File: config.mk
export PLATFORM = ihp-sg13g2
export DESIGN_NAME = mux_bus_arbiter
export DESIGN_NICKNAME = d
export VERILOG_FILES = /design/src/rtl/mux_bus_arbiter_pkg.sv /design/src/rtl/mux_bus_arbiter_mux2x1.sv /design/src/rtl/mux_bus_arbiter.sv
export SDC_FILE = /design/constraint.sdc
export NUM_CORES = 1
export LEC_CHECK = 0
export BUFFER_PORTS_ARGS = -buffer_cell sg13g2_buf_2
export CAP_MARGIN = 40
export CORE_AREA = 24 24 87 90
export DETAILED_ROUTE_END_ITERATION = 7
export DIE_AREA = 0 0 111 114
export SLEW_MARGIN = 20
export SYNTH_ARGS = -nofsm -noshare
export SYNTH_HDL_FRONTEND = slang
export SYNTH_SLANG_ARGS = --single-unit
File: constraint.sdc
create_clock -name clk -period 0.8 [get_ports clk]
set_input_delay 0.08 -clock clk [delete_from_list [all_inputs] [get_ports clk]]
set_output_delay 0.08 -clock clk [all_outputs]
set_load 0.01 [all_outputs]
File: src/rtl/mux_bus_arbiter_pkg.sv
// mux_bus_arbiter_pkg: state encodings, bus width and default hold limit shared by the arbiter.
package mux_bus_arbiter_pkg;
  typedef enum logic [1:0] {ST_IDLE = 2'd0, ST_GNT_A = 2'd1, ST_GNT_B = 2'd2} state_t;
  localparam int BUS_W = 4;
  localparam int HOLD_MAX_DEF = 4;
endpackage

File: src/rtl/mux_bus_arbiter_mux2x1.sv
// mux2x1: gate-level W-bit 2:1 mux, s = 0 passes a.
module mux2x1 #(
  parameter int W = 4
) (
  input  logic [W-1:0] a,
  input  logic [W-1:0] b,
  input  logic         s,
  output logic [W-1:0] y
);
  assign y = (a & {W{~s}}) | (b & {W{s}});
endmodule

File: src/rtl/mux_bus_arbiter.sv
// mux_bus_arbiter: two-requester round-robin arbiter steering a 2:1 mux onto a registered bus.
// Optional hold limit enabled by MUX_BUS_ARB_HOLD_LIMIT_EN.
module mux_bus_arbiter
  import mux_bus_arbiter_pkg::*;
#(
  parameter int HOLD_MAX = HOLD_MAX_DEF
) (
  input  logic             clk,
  input  logic             rst,
  input  logic             req_a,
  input  logic             req_b,
  input  logic [BUS_W-1:0] data_a,
  input  logic [BUS_W-1:0] data_b,
  output logic             gnt_a,
  output logic             gnt_b,
  output logic             sel,
  output logic [BUS_W-1:0] bus_out,
  output logic             bus_valid
);
  state_t state_q, state_d;
  logic last_q, last_d;
  logic [BUS_W-1:0] bus_q, bus_d, mux_y;
  logic valid_q, rot;
  if (HOLD_MAX < 2 || HOLD_MAX > 15) begin : g_bad_hold
    $error("HOLD_MAX must be in 2..15");
  end
  assign gnt_a = state_q == ST_GNT_A;
  assign gnt_b = state_q == ST_GNT_B;
  assign sel = gnt_b;
  assign bus_out = bus_q;
  assign bus_valid = valid_q;
  mux2x1 #(.W(BUS_W)) u_mux (.a(data_a), .b(data_b), .s(sel), .y(mux_y));
`ifdef MUX_BUS_ARB_HOLD_LIMIT_EN
  localparam int CW = $clog2(HOLD_MAX);
  logic [CW-1:0] cnt_q, cnt_d;
  logic hold_full;
  assign hold_full = cnt_q == CW'(HOLD_MAX - 1);
  // rotate only when the waiting side is actually requesting
  assign rot = hold_full && (gnt_a ? req_b : req_a);
  assign cnt_d = (state_d != state_q || state_d == ST_IDLE) ? '0 : hold_full ? cnt_q : cnt_q + CW'(1);
  always_ff @(posedge clk or posedge rst)
    if (rst) cnt_q <= '0;
    else cnt_q <= cnt_d;
`else
  assign rot = 1'b0;
`endif
  always_comb begin
    state_d = ST_IDLE;
    if (state_q == ST_GNT_A) state_d = (req_a && !rot) ? ST_GNT_A : req_b ? ST_GNT_B : ST_IDLE;
    else if (state_q == ST_GNT_B) state_d = (req_b && !rot) ? ST_GNT_B : req_a ? ST_GNT_A : ST_IDLE;
    else state_d = (req_a && (!req_b || last_q)) ? ST_GNT_A : req_b ? ST_GNT_B : ST_IDLE;
    last_d = state_d == ST_GNT_B ? 1'b1 : state_d == ST_GNT_A ? 1'b0 : last_q;
    bus_d = (gnt_a || gnt_b) ? mux_y : bus_q;
  end
  always_ff @(posedge clk or posedge rst)
    if (rst) begin
      state_q <= ST_IDLE;
      last_q  <= 1'b1;
      bus_q   <= '0;
      valid_q <= 1'b0;
    end else begin
      state_q <= state_d;
      last_q  <= last_d;
      bus_q   <= bus_d;
      valid_q <= gnt_a || gnt_b;
    end
endmodule
File: ihp-sg13g2_excerpts/config.mk
# Some lines of ihp-sg13g2/config.mk
# A value set with ?= is a default, which the design's own settings replace.
export DONT_USE_CELLS += \
sg13g2_lgcp_1 \
sg13g2_sighold \
sg13g2_slgcp_1 \
sg13g2_dfrbp_2
export IO_PLACER_V ?= Metal2
export IO_PLACER_H ?= Metal3
export MIN_ROUTING_LAYER    ?= Metal2
export MAX_ROUTING_LAYER    ?= Metal5
File: ihp-sg13g2_excerpts/tech.lef
# Some lines of ihp-sg13g2/lef/sg13g2_tech.lef
LAYER Metal2
  TYPE ROUTING ;
  DIRECTION VERTICAL ;
  PITCH 0.48 ;
  WIDTH 0.20 ;
END Metal2
LAYER Metal3
  TYPE ROUTING ;
  DIRECTION HORIZONTAL ;
  PITCH 0.42 ;
  WIDTH 0.20 ;
END Metal3
LAYER Metal4
  TYPE ROUTING ;
  DIRECTION VERTICAL ;
  PITCH 0.48 ;
  WIDTH 0.20 ;
END Metal4
LAYER Metal5
  TYPE ROUTING ;
  DIRECTION HORIZONTAL ;
  PITCH 0.42 ;
  WIDTH 0.20 ;
END Metal5
# Some lines of ihp-sg13g2/lef/sg13g2_stdcell.lef
SITE CoreSite
  CLASS CORE ;
  SIZE 0.48 BY 3.78 ;
END CoreSite
File: ihp-sg13g2_excerpts/setRC.tcl
# Some lines of ihp-sg13g2/setRC.tcl
# Resistance in kohm and capacitance in pF, per um of wire. Final timing uses extracted values instead.
set_layer_rc -layer Metal2 -resistance 2.53519E-03 -capacitance 1.69121E-04
set_layer_rc -layer Metal3 -resistance 1.54329E-03 -capacitance 1.82832E-04
set_layer_rc -layer Metal4 -resistance 6.31424E-04 -capacitance 1.66454E-04
set_layer_rc -layer Metal5 -resistance 6.84051E-04 -capacitance 8.57431E-05
set_wire_rc -signal -resistance 2.07259E-03 -capacitance 1.73072E-04
set_wire_rc -clock -resistance 2.48603E-03 -capacitance 1.44812E-04
File: ihp-sg13g2_excerpts/cells.lib
/* Excerpt of the cell library that the flow read, with its values unchanged. It holds, for a
   selection of cell families, the type with the most total area after synthesis of the first run.
   It also covers part of the worst setup path after synthesis of the first run. Delay tables are
   given for some arcs of that path. The other tables are samples, cut to their first index points.
   Everything else is left out. */
/* ihp-sg13g2/lib/sg13g2_stdcell_typ_1p20V_25C.lib */
library (sg13g2_stdcell_typ_1p20V_25C) {
  delay_model : table_lookup;
  capacitive_load_unit (1,pf);
  leakage_power_unit : "1pW";
  time_unit : "1ns";
  voltage_unit : "1V";
  nom_temperature : 25;
  nom_voltage : 1.2;
  operating_conditions (sg13g2_stdcell_typ_1p20V_25C) {
    process : 1;
    temperature : 25;
    voltage : 1.2;
  }
  power_lut_template (POWER_7x7ds1) {
    variable_1 : input_transition_time;
    variable_2 : total_output_net_capacitance;
  }
  lu_table_template (TIMING_DELAY_7x7ds1) {
    variable_1 : input_net_transition;
    variable_2 : total_output_net_capacitance;
  }
  power_lut_template (passive_POWER_7x1ds1) {
    variable_1 : input_transition_time;
  }
  cell (sg13g2_a21oi_1) {
    area : 9.072;
    cell_leakage_power : 114.477;
    pin (Y) {
      direction : "output";
      function : "!((A1*A2)+B1)";
      internal_power () {
        related_pin : "B1";
        rise_power (POWER_7x7ds1) {
          index_1 ("0.0186, 0.0966");
          index_2 ("0.001, 0.0234, 0.039");
          values ( \
            "0.00220478, 0.00264468, 0.0026041", \
            "0.00214634, 0.00240001, 0.00244723" \
          );
        }
      }
    }
    pin (A1) {
      direction : "input";
      capacitance : 0.00301392;
    }
    pin (A2) {
      direction : "input";
      capacitance : 0.00304949;
    }
    pin (B1) {
      direction : "input";
      capacitance : 0.00287829;
    }
  }
  cell (sg13g2_buf_16) {
    area : 45.36;
    cell_leakage_power : 1385.39;
    pin (X) {
      direction : "output";
      function : "A";
    }
    pin (A) {
      direction : "input";
      capacitance : 0.0170499;
    }
  }
  cell (sg13g2_dfrbpq_1) {
    area : 48.9888;
    cell_leakage_power : 510.516;
    pin (Q) {
      direction : "output";
      function : "IQ";
    }
    pin (CLK) {
      direction : "input";
      capacitance : 0.00276968;
      internal_power () {
        rise_power (passive_POWER_7x1ds1) {
          index_1 ("0.0186, 0.0966, 0.174");
          values ( \
            "0.0110468, 0.0106605, 0.0106869" \
          );
        }
      }
    }
    pin (D) {
      direction : "input";
      capacitance : 0.00141962;
    }
    pin (RESET_B) {
      direction : "input";
      capacitance : 0.00508666;
    }
    ff (IQ,IQN) {
      clear : "RESET_B'";
      clocked_on : "CLK";
      next_state : "D";
    }
  }
  cell (sg13g2_nand2b_2) {
    area : 14.5152;
    pin (Y) {
      direction : "output";
      function : "!(!A_N*B)";
      timing () {
        related_pin : "A_N";
        timing_sense : positive_unate;
        timing_type : combinational;
        cell_rise (TIMING_DELAY_7x7ds1) {
          index_1 ("0.0186, 0.0966, 0.174, 0.3294, 0.6408, 1.263, 2.5074");
          index_2 ("0.001, 0.0468, 0.078, 0.1296, 0.216, 0.36, 0.6");
          values ( \
            "0.0679004, 0.13623, 0.179769, 0.251552, 0.371601, 0.570745, 0.902864", \
            "0.107314, 0.176272, 0.219833, 0.291523, 0.411156, 0.610886, 0.943022", \
            "0.133942, 0.204032, 0.247426, 0.319054, 0.438709, 0.63826, 0.970171", \
            "0.172589, 0.24539, 0.288625, 0.359612, 0.479198, 0.677945, 1.0105", \
            "0.227716, 0.306691, 0.349367, 0.420226, 0.53914, 0.737793, 1.06937", \
            "0.300297, 0.393859, 0.437776, 0.508459, 0.626295, 0.824276, 1.15468", \
            "0.395982, 0.512954, 0.56183, 0.633135, 0.750151, 0.946037, 1.2761" \
          );
        }
      }
    }
    pin (A_N) {
      direction : "input";
      capacitance : 0.00219968;
    }
    pin (B) {
      direction : "input";
      capacitance : 0.00561566;
    }
  }
  cell (sg13g2_nor2b_2) {
    area : 12.7008;
    pin (Y) {
      direction : "output";
      function : "!(A+!B_N)";
      timing () {
        related_pin : "A";
        timing_sense : negative_unate;
        timing_type : combinational;
        cell_rise (TIMING_DELAY_7x7ds1) {
          index_1 ("0.0186, 0.0966, 0.174, 0.3294, 0.6408, 1.263, 2.5074");
          index_2 ("0.001, 0.0468, 0.078, 0.1296, 0.216, 0.36, 0.6");
          values ( \
            "0.0307219, 0.166918, 0.257092, 0.405377, 0.653767, 1.06762, 1.75655", \
            "0.0513053, 0.202243, 0.292557, 0.441398, 0.690123, 1.10406, 1.79484", \
            "0.0617032, 0.235822, 0.327424, 0.476224, 0.724669, 1.13937, 1.82792", \
            "0.0761514, 0.293664, 0.394833, 0.548381, 0.797729, 1.21153, 1.90119", \
            "0.0947806, 0.380969, 0.505954, 0.681406, 0.944173, 1.36145, 2.05083", \
            "0.118572, 0.500238, 0.662401, 0.883606, 1.19224, 1.64553, 2.34493", \
            "0.148311, 0.654464, 0.874507, 1.16672, 1.56439, 2.11179, 2.89584" \
          );
        }
      }
    }
    pin (A) {
      direction : "input";
      capacitance : 0.00567165;
    }
    pin (B_N) {
      direction : "input";
      capacitance : 0.00268047;
    }
  }
  cell (sg13g2_o21ai_1) {
    area : 9.072;
    pin (Y) {
      direction : "output";
      function : "!((A1+A2)*B1)";
      timing () {
        related_pin : "A2";
        timing_sense : negative_unate;
        timing_type : combinational;
        cell_fall (TIMING_DELAY_7x7ds1) {
          index_1 ("0.0186, 0.0966, 0.174, 0.3294, 0.6408, 1.263, 2.5074");
          index_2 ("0.001, 0.0234, 0.039, 0.0648, 0.108, 0.18, 0.3");
          values ( \
            "0.0393224, 0.133673, 0.19786, 0.304057, 0.481726, 0.777599, 1.27088", \
            "0.0625656, 0.168741, 0.233757, 0.340186, 0.518086, 0.81456, 1.30742", \
            "0.0752713, 0.197652, 0.26575, 0.373535, 0.551716, 0.848064, 1.34173", \
            "0.0903018, 0.244209, 0.320506, 0.435625, 0.617644, 0.914489, 1.40805", \
            "0.105905, 0.314431, 0.408094, 0.540585, 0.739224, 1.04678, 1.54334", \
            "0.119384, 0.412472, 0.536391, 0.703169, 0.938571, 1.28172, 1.80436", \
            "0.127418, 0.532428, 0.707497, 0.935265, 1.23622, 1.65535, 2.25106" \
          );
        }
      }
    }
    pin (A1) {
      direction : "input";
      capacitance : 0.00337155;
    }
    pin (A2) {
      direction : "input";
      capacitance : 0.0033406;
    }
    pin (B1) {
      direction : "input";
      capacitance : 0.00320963;
    }
  }
}
Use of the excerpt's cells after synthesis of the first run
Cells by type
  dfrbpq_1: count 8, total area 391.9 um^2
  a21oi_1: count 7, total area 63.5 um^2
  buf_16: count 1, total area 45.4 um^2
  o21ai_1: count 4, total area 36.3 um^2
  nand2b_2: count 2, total area 29.0 um^2
  nor2b_2: count 1, total area 12.7 um^2
  other types (7): count 16, total area 146.9 um^2
  all cells: count 39, total area 725.7 um^2

Slew, load and delay along the worst setup path after synthesis of the first run
No wires, ideal clock.
Start of the path
  path type: register -> register
  launch clock arrival: 0.0000 ns
Arcs
  dfrbpq_1: pins CLK -> Q, transitions rise -> fall, input transition 0.0000 ns, load capacitance 0.0168 pF, arc delay 0.1839 ns
  buf_16: pins A -> X, transitions fall -> fall, input transition 0.0597 ns, load capacitance 0.0333 pF, arc delay 0.0884 ns
  nor2b_2: pins A -> Y, transitions fall -> rise, input transition 0.0236 ns, load capacitance 0.0265 pF, arc delay 0.1083 ns
  nand2b_2: pins A_N -> Y, transitions rise -> rise, input transition 0.1259 ns, load capacitance 0.0085 pF, arc delay 0.1287 ns
  o21ai_1: pins A2 -> Y, transitions rise -> fall, input transition 0.0388 ns, load capacitance 0.0014 pF, arc delay 0.0472 ns
At the end point
  data arrival time: 0.5565 ns
  required time: 0.6779 ns
  setup slack: 0.1214 ns

==> metrics.yaml, run 1 <==
outcome: "completed"
fin_skew_ps: 0.400
synth.avg_cell_area_um2: 18.6
setup_violations: 0
tightest_slew_ps: 224
drv_cap: 0
cts_tree: "built"
drc_errors: 0
fmax_ghz: 1.36
p_int_mw: 0.790
nWellTaps: 0
setup.worst_path.start_class: "flip-flop"
p_comb_share_pct: 19.0
synth.distinct_cells: 13
track_usage_pct: 1.91
drt_iter0_markers: 20
seq_area_frac_synth_pct: 54.0
p_clk_share_pct: 16.2
clk_pin_slew_ps: 50
die_x_um: 111
timing.setup.tns_ps: 0
switchingPower_mw: 0.197
min_from: "req_b"
synth_area_leader_cell: "dfrbpq_1"
numCtsBuffers: 3
vias: 344
synth_warnings: 1
gp_routability_congestion: 0.498
ir_drop_uv: 3630
final_cell_mix: "buf_2, a21oi_1, inv_1, dfrbpq_1, o21ai_1"
grt_pass1_wl_um: 2360
cts_root_buffer: "buf_2"
hp-class: "in2reg"
drive_gt1_share_pct: 49.2
wl_per_cell_um: 26.0
numClockSinks: 8
layout_commonest_cell: "buf_2"
antenna_found_initial: 0
timing.slew.headroom_pct: 91.1
h-tree-depth: 1
core_um2: 3800
synthToLayoutAreaGrowth_pct: 25.2
diodes: 0
grt_most_used_layer: "Metal2"
synthesis.area_um2: 726
seqPwrFrac_pct: 64.8
rr_worst_depth: 4
grt_util_metal4_pct: 0
power_density_nw_per_um2: 1090
cts_buffer_depth: 2
pin_count: 20
fin_crit_ps: 734
arrival_ps: 650
finalMaxSlewViolations: 0
dp_hpwl_um: 1320
fp.dieH_um: 114
dr.pass1.iters: 3
die_area_um2: 12700
antenna_left: 0
ys_top_cells_by_area: "dfrbpq_1, a21oi_1, buf_16"
cellLeakagePower_nw: 184
grt_use_metal2_pct: 4.13
drv_fanout: 0
overflow: 0
hold_depth: 2
cp_max_fo: 8
final-hold-violation-count: 0
synth_cells: 39
yosys.area.top_type_share_pct: 54.0
cp_data_required_time_ps: 720
min_to: "last_q$_DFFE_PP1P_"
gr-usage-metal3_pct: 3.55
r2r_end: "state_q[0]$_DFF_PP0_"
power_mw: 0.987
grt_max_degree: 9
cp-end-kind: "primary output"
worstSetupPathType: "reg2out"
synth-seq-cells: 8
n_fill_cell: 282
cts_hold_buf: 0
clk-insertion-delay-late_ps: 150
placement_rows: 16
r2r-start: "state_q[0]$_DFF_PP0_"
fin_crit_sh_pct: 91.8
start_util_pct: 19.1
via_per_inst: 5.46
syn-num-nets: 51
routed_wl_um: 1640
final_nets: 77
place.port_buffers: 19
p_sw_share_pct: 19.9
grt_pass1_vias: 364
ff2ff_setup_slack_ps: 70
## worst max-delay path, cell delays in order, from the launching register on
cell and delay, ps:
dfrbpq_2 250, nand2b_2 70, inv_1 70, buf_2 110
## registers in the layout, summed over array words and instances, names as in the netlist
| register | count |
|---|---|
| bus_out | 4 |
| state_q | 2 |
| bus_valid | 1 |
| last_q | 1 |
## power groups by stage
stage                     clock network, mW  logic, mW  registers, mW
after CTS                             0.164      0.183          0.639
after global placement                    0      0.177          0.643
after detailed placement                  0      0.179          0.644
after floorplan                           0      0.109          0.648
final                                 0.160      0.188          0.639
after global routing                  0.182      0.210          0.644
## routing by layer
layer	routed length, um	part of all wire [%]
Metal2	837	51
Metal3	799	49
Metal4	0	0
Metal5	0	0
## synthesized netlist by cell type
cell type  n
nor2_1     2
buf_1      1
nand2b_2   2
nand2b_1   2
buf_16     1
inv_1      6
a21o_1     1
mux2_2     2
a21oi_1    7
dfrbpq_1   8
a22oi_1    2
o21ai_1    4
nor2b_2    1
## through the flow
step / worst slack [ps] / hold WS [ps] / utilization, % / cell area (um^2) / cells
after global routing: -2.99 / 66.8 / 23.9 / 909 / 63
final: 65.8 / 67.0 / 23.9 / 909 / 63
after floorplan: 121 / 150 / - / 726 / 39
after global placement: 60.8 / 232 / 22.2 / 846 / 56
after detailed placement: 43.3 / 228 / 22.2 / 846 / 56
after CTS: 2.83 / 60.3 / 23.2 / 882 / 60
## what timing repair did
item,CTS,global route
endpoints found under the setup margin,3,5
setup buffers,1,3
gates cloned,0,0
resized for setup,1,2
## cells by family (layout without fill, tap and decap cells)
| kind of cell | count (synthesis) | in the layout | share of synthesized area, % |
|---|---|---|---|
| AO/OA/AOI/OAI | 14 | 14 | 18.5 |
| buffers and inverters | 8 | 32 | 11.8 |
| flip-flops | 8 | 8 | 54.0 |
| multiplexers | 2 | 2 | 5.50 |
| AND/OR/NAND/NOR | 7 | 7 | 10.3 |
## worst max path at each step
stage                         start                endpoint  slack [ps]
4_1_cts        state_q[1]$_DFF_PP0_                   gnt_b           3
3_5_place_dp   state_q[0]$_DFF_PP0_  bus_out[2]$_DFFE_PP0P_          40
3_3_place_gp   state_q[1]$_DFF_PP0_  bus_out[1]$_DFFE_PP0P_          60
2_1_floorplan  state_q[0]$_DFF_PP0_  bus_out[1]$_DFFE_PP0P_         120
5_1_grt        state_q[0]$_DFF_PP0_                   gnt_a          -3
6_report       state_q[0]$_DFF_PP0_                   gnt_a          70
## area by class of cell
type	instances	area (um^2)	area share, %
multi-input cells	23	249	27.3
inverters	6	32.7	3.59
flip-flops and latches	8	396	43.5
clock buffers	3	27.2	2.99
repair buffers	23	205	22.6
No activity file was read; power rests on OpenSTA's default activity.
==> run 2: changes to the inputs <==
--- a/config.mk
+++ b/config.mk
@@ -5,8 +5,9 @@
 export SDC_FILE = /design/constraint.sdc
 export NUM_CORES = 1
 export LEC_CHECK = 0
+export ABC_AREA = 1
 export BUFFER_PORTS_ARGS = -buffer_cell sg13g2_buf_2
-export CAP_MARGIN = 40
+export CAP_MARGIN = 20
 export CORE_AREA = 24 24 87 90
 export DETAILED_ROUTE_END_ITERATION = 7
 export DIE_AREA = 0 0 111 114
==> metrics.yaml, run 2 <==
outcome: "completed"
synthToLayoutAreaGrowth_pct: 30.5
rr_worst_depth: 7  # +3
dr.pass1.iters: 2  # -1
timing.slew.headroom_pct: 91.2  # +0.11 points
final_cell_mix: "buf_2, nand2_1, dfrbpq_1"
layout_commonest_cell: "buf_2"
h-tree-depth: 1  # unchanged
largest_reg_flops: 4  # unchanged
synth_flop_cell: "dfrbpq_1"
cts_hold_buf: 0  # unchanged
grt_pass1_vias: 377  # +3.6%
synth.distinct_cells: 12  # -1
fp.dieH_um: 114  # unchanged
cp_max_fo: 6  # -2
antenna_found_initial: 0  # unchanged
placement_rows: 16  # unchanged
track_usage_pct: 1.99  # +0.082 points
cpPeakStageDelay_ps: 200  # -50 ps
via_per_inst: 4.65  # -15%
synth-seq-cells: 8  # unchanged
layout_setup_ws_ps: 71.7  # +5.85 ps
drv_cap: 0  # unchanged
r2r-start: "state_q[0]$_DFF_PP0_"
ir_drop_uv: 13700  # +280%
setup.worst_path.start_class: "flip-flop"
n_fill_cell: 285  # +1.1%
synthesis.area_um2: 708  # -2.5%
diodes: 0  # unchanged
fin_crit_sh_pct: 91.0  # -0.73 points
ys_top_cells_by_area: "dfrbpq_1, nand2_1, a21oi_1"
antenna_left: 0  # unchanged
tightest_slew_ps: 221  # -2.80 ps
worstSetupPathType: "reg2out"
synth_warnings: 1  # unchanged
setup_violations: 0  # unchanged
synth_most_common_cell: "nand2_1"
crit_chain: "inv_4 > nand2_2 > inv_2 > buf_2"
drv_fanout: 0  # unchanged
cellLeakagePower_nw: 182  # -1.0%
cp-end-kind: "primary output"
fmax_ghz: 1.37  # +0.80%
hold_depth: 3  # +1
fin_skew_ps: 1.94  # +1.54 ps
finalMaxSlewViolations: 0  # unchanged
clk-insertion-delay-late_ps: 150  # about the same
cts_tree: "built"
die_area_um2: 12700  # unchanged
timing.setup.tns_ps: 0  # unchanged
numClockSinks: 8  # unchanged
crit_slowest_cell: "dfrbpq_1"
start_util_pct: 18.6  # -0.48 points
ctsResizeCount: 0  # -1
synth_cells: 47  # +21%
netlist_top_cells_count: "nand2_1, dfrbpq_1, a21oi_1, nor2b_1"
final_nets: 83  # +7.8%
core_um2: 3800  # unchanged
drc_errors: 0  # unchanged
cts_setup_buffers: 0  # -1
arrival_ps: 650  # about the same
pin_count: 20  # unchanged
synth_area_leader_cell: "dfrbpq_1"
cts_buffer_depth: 2  # unchanged
final_util_pct: 24.3  # +0.38 points
syn-num-nets: 59  # +16%
min_to: "bus_out[2]$_DFFE_PP0P_"
min_from: "data_a[2]"
drt_iter0_markers: 4  # -80%
drive_gt1_share_pct: 44.9  # -4.3 points
numCtsBuffers: 3  # unchanged
gp_routability_congestion: 0.508  # +2.1%
yosys.area.top_type_share_pct: 55.4  # +1.4 points
synth.avg_cell_area_um2: 15.1  # -19%
vias: 321  # -6.7%
cts_root_buffer: "buf_2"
die_x_um: 111  # unchanged
overflow: 0  # unchanged
place.port_buffers: 19  # unchanged
ff2ff_setup_slack_ps: 130  # +60 ps
cp_data_required_time_ps: 720  # about the same
fin_crit_ps: 728  # -5.85 ps
seq_area_frac_synth_pct: 55.4  # +1.4 points
r2r_end: "state_q[1]$_DFF_PP0_"
clk_pin_slew_ps: 50  # about the same
grt_pass1_wl_um: 2480  # +4.9%
final-hold-violation-count: 0  # unchanged
nWellTaps: 0  # unchanged
hp-class: "in2reg"
grt_max_degree: 9  # unchanged
place_ws_ps: 134  # +90.4 ps
power_density_nw_per_um2: 1200  # +11%
routed_wl_um: 1640  # +0.24%
wl_per_cell_um: 23.8  # -8.5%
rsz0062_at_grt: "no"
[run 2: cell types whose count changed after synthesis, sizes merged]
cell    previous run  this run
nand2b             4         0
nor2               2         5
nand3              0         1
buf                2         1
nor2b              1         4
a21oi              7         4
nand2              0        18
mux2               2         0
a21o               1         0
a22oi              2         0
o21ai              4         0
[run 2: worst max-delay path, delay by kind of cell, from the launching register on]
kind	cells	cell delay, ps
flops	1	200
buf+inv	3	200
simple gates	1	90
[run 2: cell type report]
| type | instances | area (um^2) | area share, % |
|---|---|---|---|
| clock buffers | 3 | 27.2 | 2.95 |
| multi-input cells | 32 | 267 | 28.9 |
| inverters | 6 | 41.7 | 4.52 |
| flip-flops and latches | 8 | 392 | 42.4 |
| repair buffers | 20 | 196 | 21.2 |
[run 2: cells by family (layout without fill, tap and decap cells)]
logic type | Yosys count | after routing | synth area share (%)
buffers and inverters | 7 | 29 | 6.92
AO/OA/AOI/OAI | 4 | 4 | 5.13
AND/OR/NAND/NOR | 28 | 28 | 32.6
flip-flops | 8 | 8 | 55.4
[run 2: metal layers]
metal   wire length (um)  vias up  share of wire, %  track usage (%)
Metal5                 0        -                 0                0
Metal4                 0        0                 0                0
Metal3               753        0                46             3.52
Metal2               887      129                54             4.55
Metal1                 -      192                 -                -
[run 2: worst max-delay path by stage]
stage	slack, ps	endpoint	startpoint	cells past startpoint
after floorplan	160	bus_out[0]$_DFFE_PP0P_	state_q[0]$_DFF_PP0_	5
after global placement	140	bus_out[3]$_DFFE_PP0P_	state_q[0]$_DFF_PP0_	5
after detailed placement	130	bus_out[2]$_DFFE_PP0P_	state_q[0]$_DFF_PP0_	5
after CTS	40	gnt_a	state_q[0]$_DFF_PP0_	3
after global routing	6	gnt_b	state_q[0]$_DFF_PP0_	4
final	70	gnt_b	state_q[0]$_DFF_PP0_	4
[run 2: per-stage QoR]
stage	hold WS, ps	cell area [um^2]	instances	total power, mW
floorplan	179	708	47	0.830
global placement	274	873	65	0.950
detailed placement	275	873	65	0.951
CTS	114	900	68	1.11
global route	112	924	69	1.17
finish	119	924	69	1.11
[run 2: power breakdown]
group / internal [mW] / switching (mW) / total (mW)
clock: 0.0740 / 0.0808 / 0.155
sequential: 0.666 / 0.0327 / 0.699
combinational: 0.124 / 0.131 / 0.255
==> run 3: changes to the inputs <==
--- a/config.mk
+++ b/config.mk
@@ -8,9 +8,12 @@
 export ABC_AREA = 1
 export BUFFER_PORTS_ARGS = -buffer_cell sg13g2_buf_2
 export CAP_MARGIN = 20
+export CELL_PAD_IN_SITES_DETAIL_PLACEMENT = 1
+export CELL_PAD_IN_SITES_GLOBAL_PLACEMENT = 1
 export CORE_AREA = 24 24 87 90
 export DETAILED_ROUTE_END_ITERATION = 7
 export DIE_AREA = 0 0 111 114
+export PLACE_DENSITY_LB_ADDON = 0.1
 export SLEW_MARGIN = 20
 export SYNTH_ARGS = -nofsm -noshare
 export SYNTH_HDL_FRONTEND = slang
==> metrics.yaml, run 3 (same netlist as run 2, synthesis figures left out) <==
hp-class: "in2reg"
antenna_found_initial: 0  # unchanged
core_um2: 3800  # unchanged
cpMostUsedCell: "nor2_2"
crit_chain: "inv_4 > nor2_2 > buf_1 > inv_2 > nand2_2 > nor2_1 > nor2_2"
cts_hold_buf: 0  # unchanged
p_int_mw: 0.860  # -0.51%
die_x_um: 111  # unchanged
r2r-start: "state_q[0]$_DFF_PP0_"
fp.dieH_um: 114  # unchanged
finalMaxSlewViolations: 0  # unchanged
stdcell_area_um2: 936  # +1.4%
cp_max_fo: 5  # -1
crit_buf_inv: 3  # unchanged
tightest_slew_ps: 231  # +9.38 ps
cp_data_required_time_ps: 830  # +110 ps
timing.setup.tns_ps: 0  # unchanged
overflow: 0  # unchanged
final_cell_mix: "buf_2, nand2_1, dfrbpq_1"
nWellTaps: 0  # unchanged
antenna_left: 0  # unchanged
fmax_ghz: 1.37  # -0.24%
synthToLayoutAreaGrowth_pct: 32.3
grt_max_degree: 9  # unchanged
ir_drop_uv: 4120  # -70%
grt_pass1_vias: 384  # +1.9%
timing.slew.headroom_pct: 90.8  # -0.37 points
p_comb_share_pct: 23.0  # about the same
pin_count: 20  # unchanged
switchingPower_mw: 0.250  # +2.3%
numCtsBuffers: 3  # unchanged
cp.depth: 7  # +3
seqPwrFrac_pct: 62.8  # -0.2 points
placement_rows: 16  # unchanged
placedCellCount: 65  # unchanged
final_nets: 87  # +4.8%
power_density_nw_per_um2: 1190  # -1.3%
final-hold-violation-count: 0  # unchanged
via_per_inst: 4.58  # -1.7%
drv_cap: 0  # unchanged
crit_slowest_cell: "dfrbpq_1"
rsz0062_at_grt: "no"
place_ws_ps: 106  # -27.8 ps
setup_violations: 0  # unchanged
place.port_buffers: 19  # unchanged
cts_setup_buffers: 0  # unchanged
clk-insertion-delay-late_ps: 150  # about the same
track_usage_pct: 2.06  # +0.074 points
die_area_um2: 12700  # unchanged
p_sw_share_pct: 22.5  # +0.48 points
cellLeakagePower_nw: 176  # -3.1%
outcome: "completed"
start_util_pct: 18.6  # unchanged
cp-end-kind: "flip-flop"
fin_crit_sh_pct: 91.3  # +0.22 points
fin_skew_ps: 0.472  # -1.47 ps
fin_crit_ps: 730  # +1.72 ps
critPathLaunch: "state_q[0]$_DFF_PP0_"
vias: 334  # +4.0%
rr_worst_depth: 7  # unchanged
gp_routability_congestion: 0.501  # -1.3%
diodes: 0  # unchanged
path_delay_family: "simple AND/OR/NAND/NOR gates"
wl_per_cell_um: 23.9  # +0.75%
grt_pass1_wl_um: 2520  # +1.8%
dr.pass1.iters: 2  # unchanged
clk_pin_slew_ps: 50  # about the same
drv_fanout: 0  # unchanged
arrival_ps: 760  # +110 ps
drive_gt1_share_pct: 41.1  # -3.8 points
p_clk_share_pct: 14.2  # +0.2 points
drt_iter0_markers: 6  # +2
r2r_end: "state_q[1]$_DFF_PP0_"
layout_setup_ws_ps: 70.0  # -1.72 ps
cts_root_buffer: "buf_2"
dpl_cell_area_um2: 873  # unchanged
drc_errors: 0  # unchanged
numClockSinks: 8  # unchanged
cp-endpoint: "state_q[1]$_DFF_PP0_"
worstSetupPathType: "reg2reg"
ctsResizeCount: 0  # unchanged
hold_depth: 3  # unchanged
cts_buffer_depth: 2  # unchanged
layout_commonest_cell: "buf_2"
ff2ff_setup_slack_ps: 70  # -60 ps
final_cells: 73  # +5.8%
dp_hpwl_um: 1520
cpPeakStageDelay_ps: 210  # about the same
h-tree-depth: 1  # unchanged
largest_reg_flops: 4  # unchanged
cts_tree: "built"
routed_wl_um: 1750  # +6.6%
setup.worst_path.start_class: "flip-flop"
run 3: changes by cell type in the layout (fill, tap and decap cells not counted), sizes merged:
cell and delta:
buf +4
run 3: layer usage:
metal	global-route usage, %	vias to the layer above	wire length, um
Metal1	-	199	-
Metal2	5.13	135	1000
Metal3	3.35	0	745
Metal4	0	0	0
Metal5	0	-	0
run 3: tightest hold or removal path: stages:
cell and delay [ps]:
buf_2 50, a21oi_1 50, nand2_1 30
run 3: power by group through the flow:
stage / Combinational (mW) / Clock [mW] / Sequential, mW
6_report: 0.255 / 0.157 / 0.698
5_1_grt: 0.290 / 0.191 / 0.706
4_1_cts: 0.253 / 0.166 / 0.699
3_5_place_dp: 0.251 / 0 / 0.707
3_3_place_gp: 0.258 / 0 / 0.710
2_1_floorplan: 0.112 / 0 / 0.718
run 3: final cells by class:
type / instances / area, um^2
fill: 296 / 2870
sequential: 8 / 392
clock buffer: 3 / 27.2
timing repair buffer: 24 / 209
inverter: 6 / 41.7
multi-input combinational: 32 / 267
run 3: worst min-delay path by stage:
stage                    from                endpoint  slack, ps
floorplan               req_b    state_q[1]$_DFF_PP0_        180
global placement    data_a[1]  bus_out[1]$_DFFE_PP0P_        280
detailed placement      req_b    state_q[1]$_DFF_PP0_        280
CTS                     req_b    state_q[1]$_DFF_PP0_        120
global route            req_b    state_q[1]$_DFF_PP0_        100
finish              data_a[1]  bus_out[1]$_DFFE_PP0P_        120
run 3: metrics by stage:
stage	total power, mW	util (%)	hold WS [ps]
floorplan	0.830	-	179
global placement	0.968	22.9	279
detailed placement	0.957	22.9	276
CTS	1.12	23.7	118
global route	1.19	24.6	105
finish	1.11	24.6	121
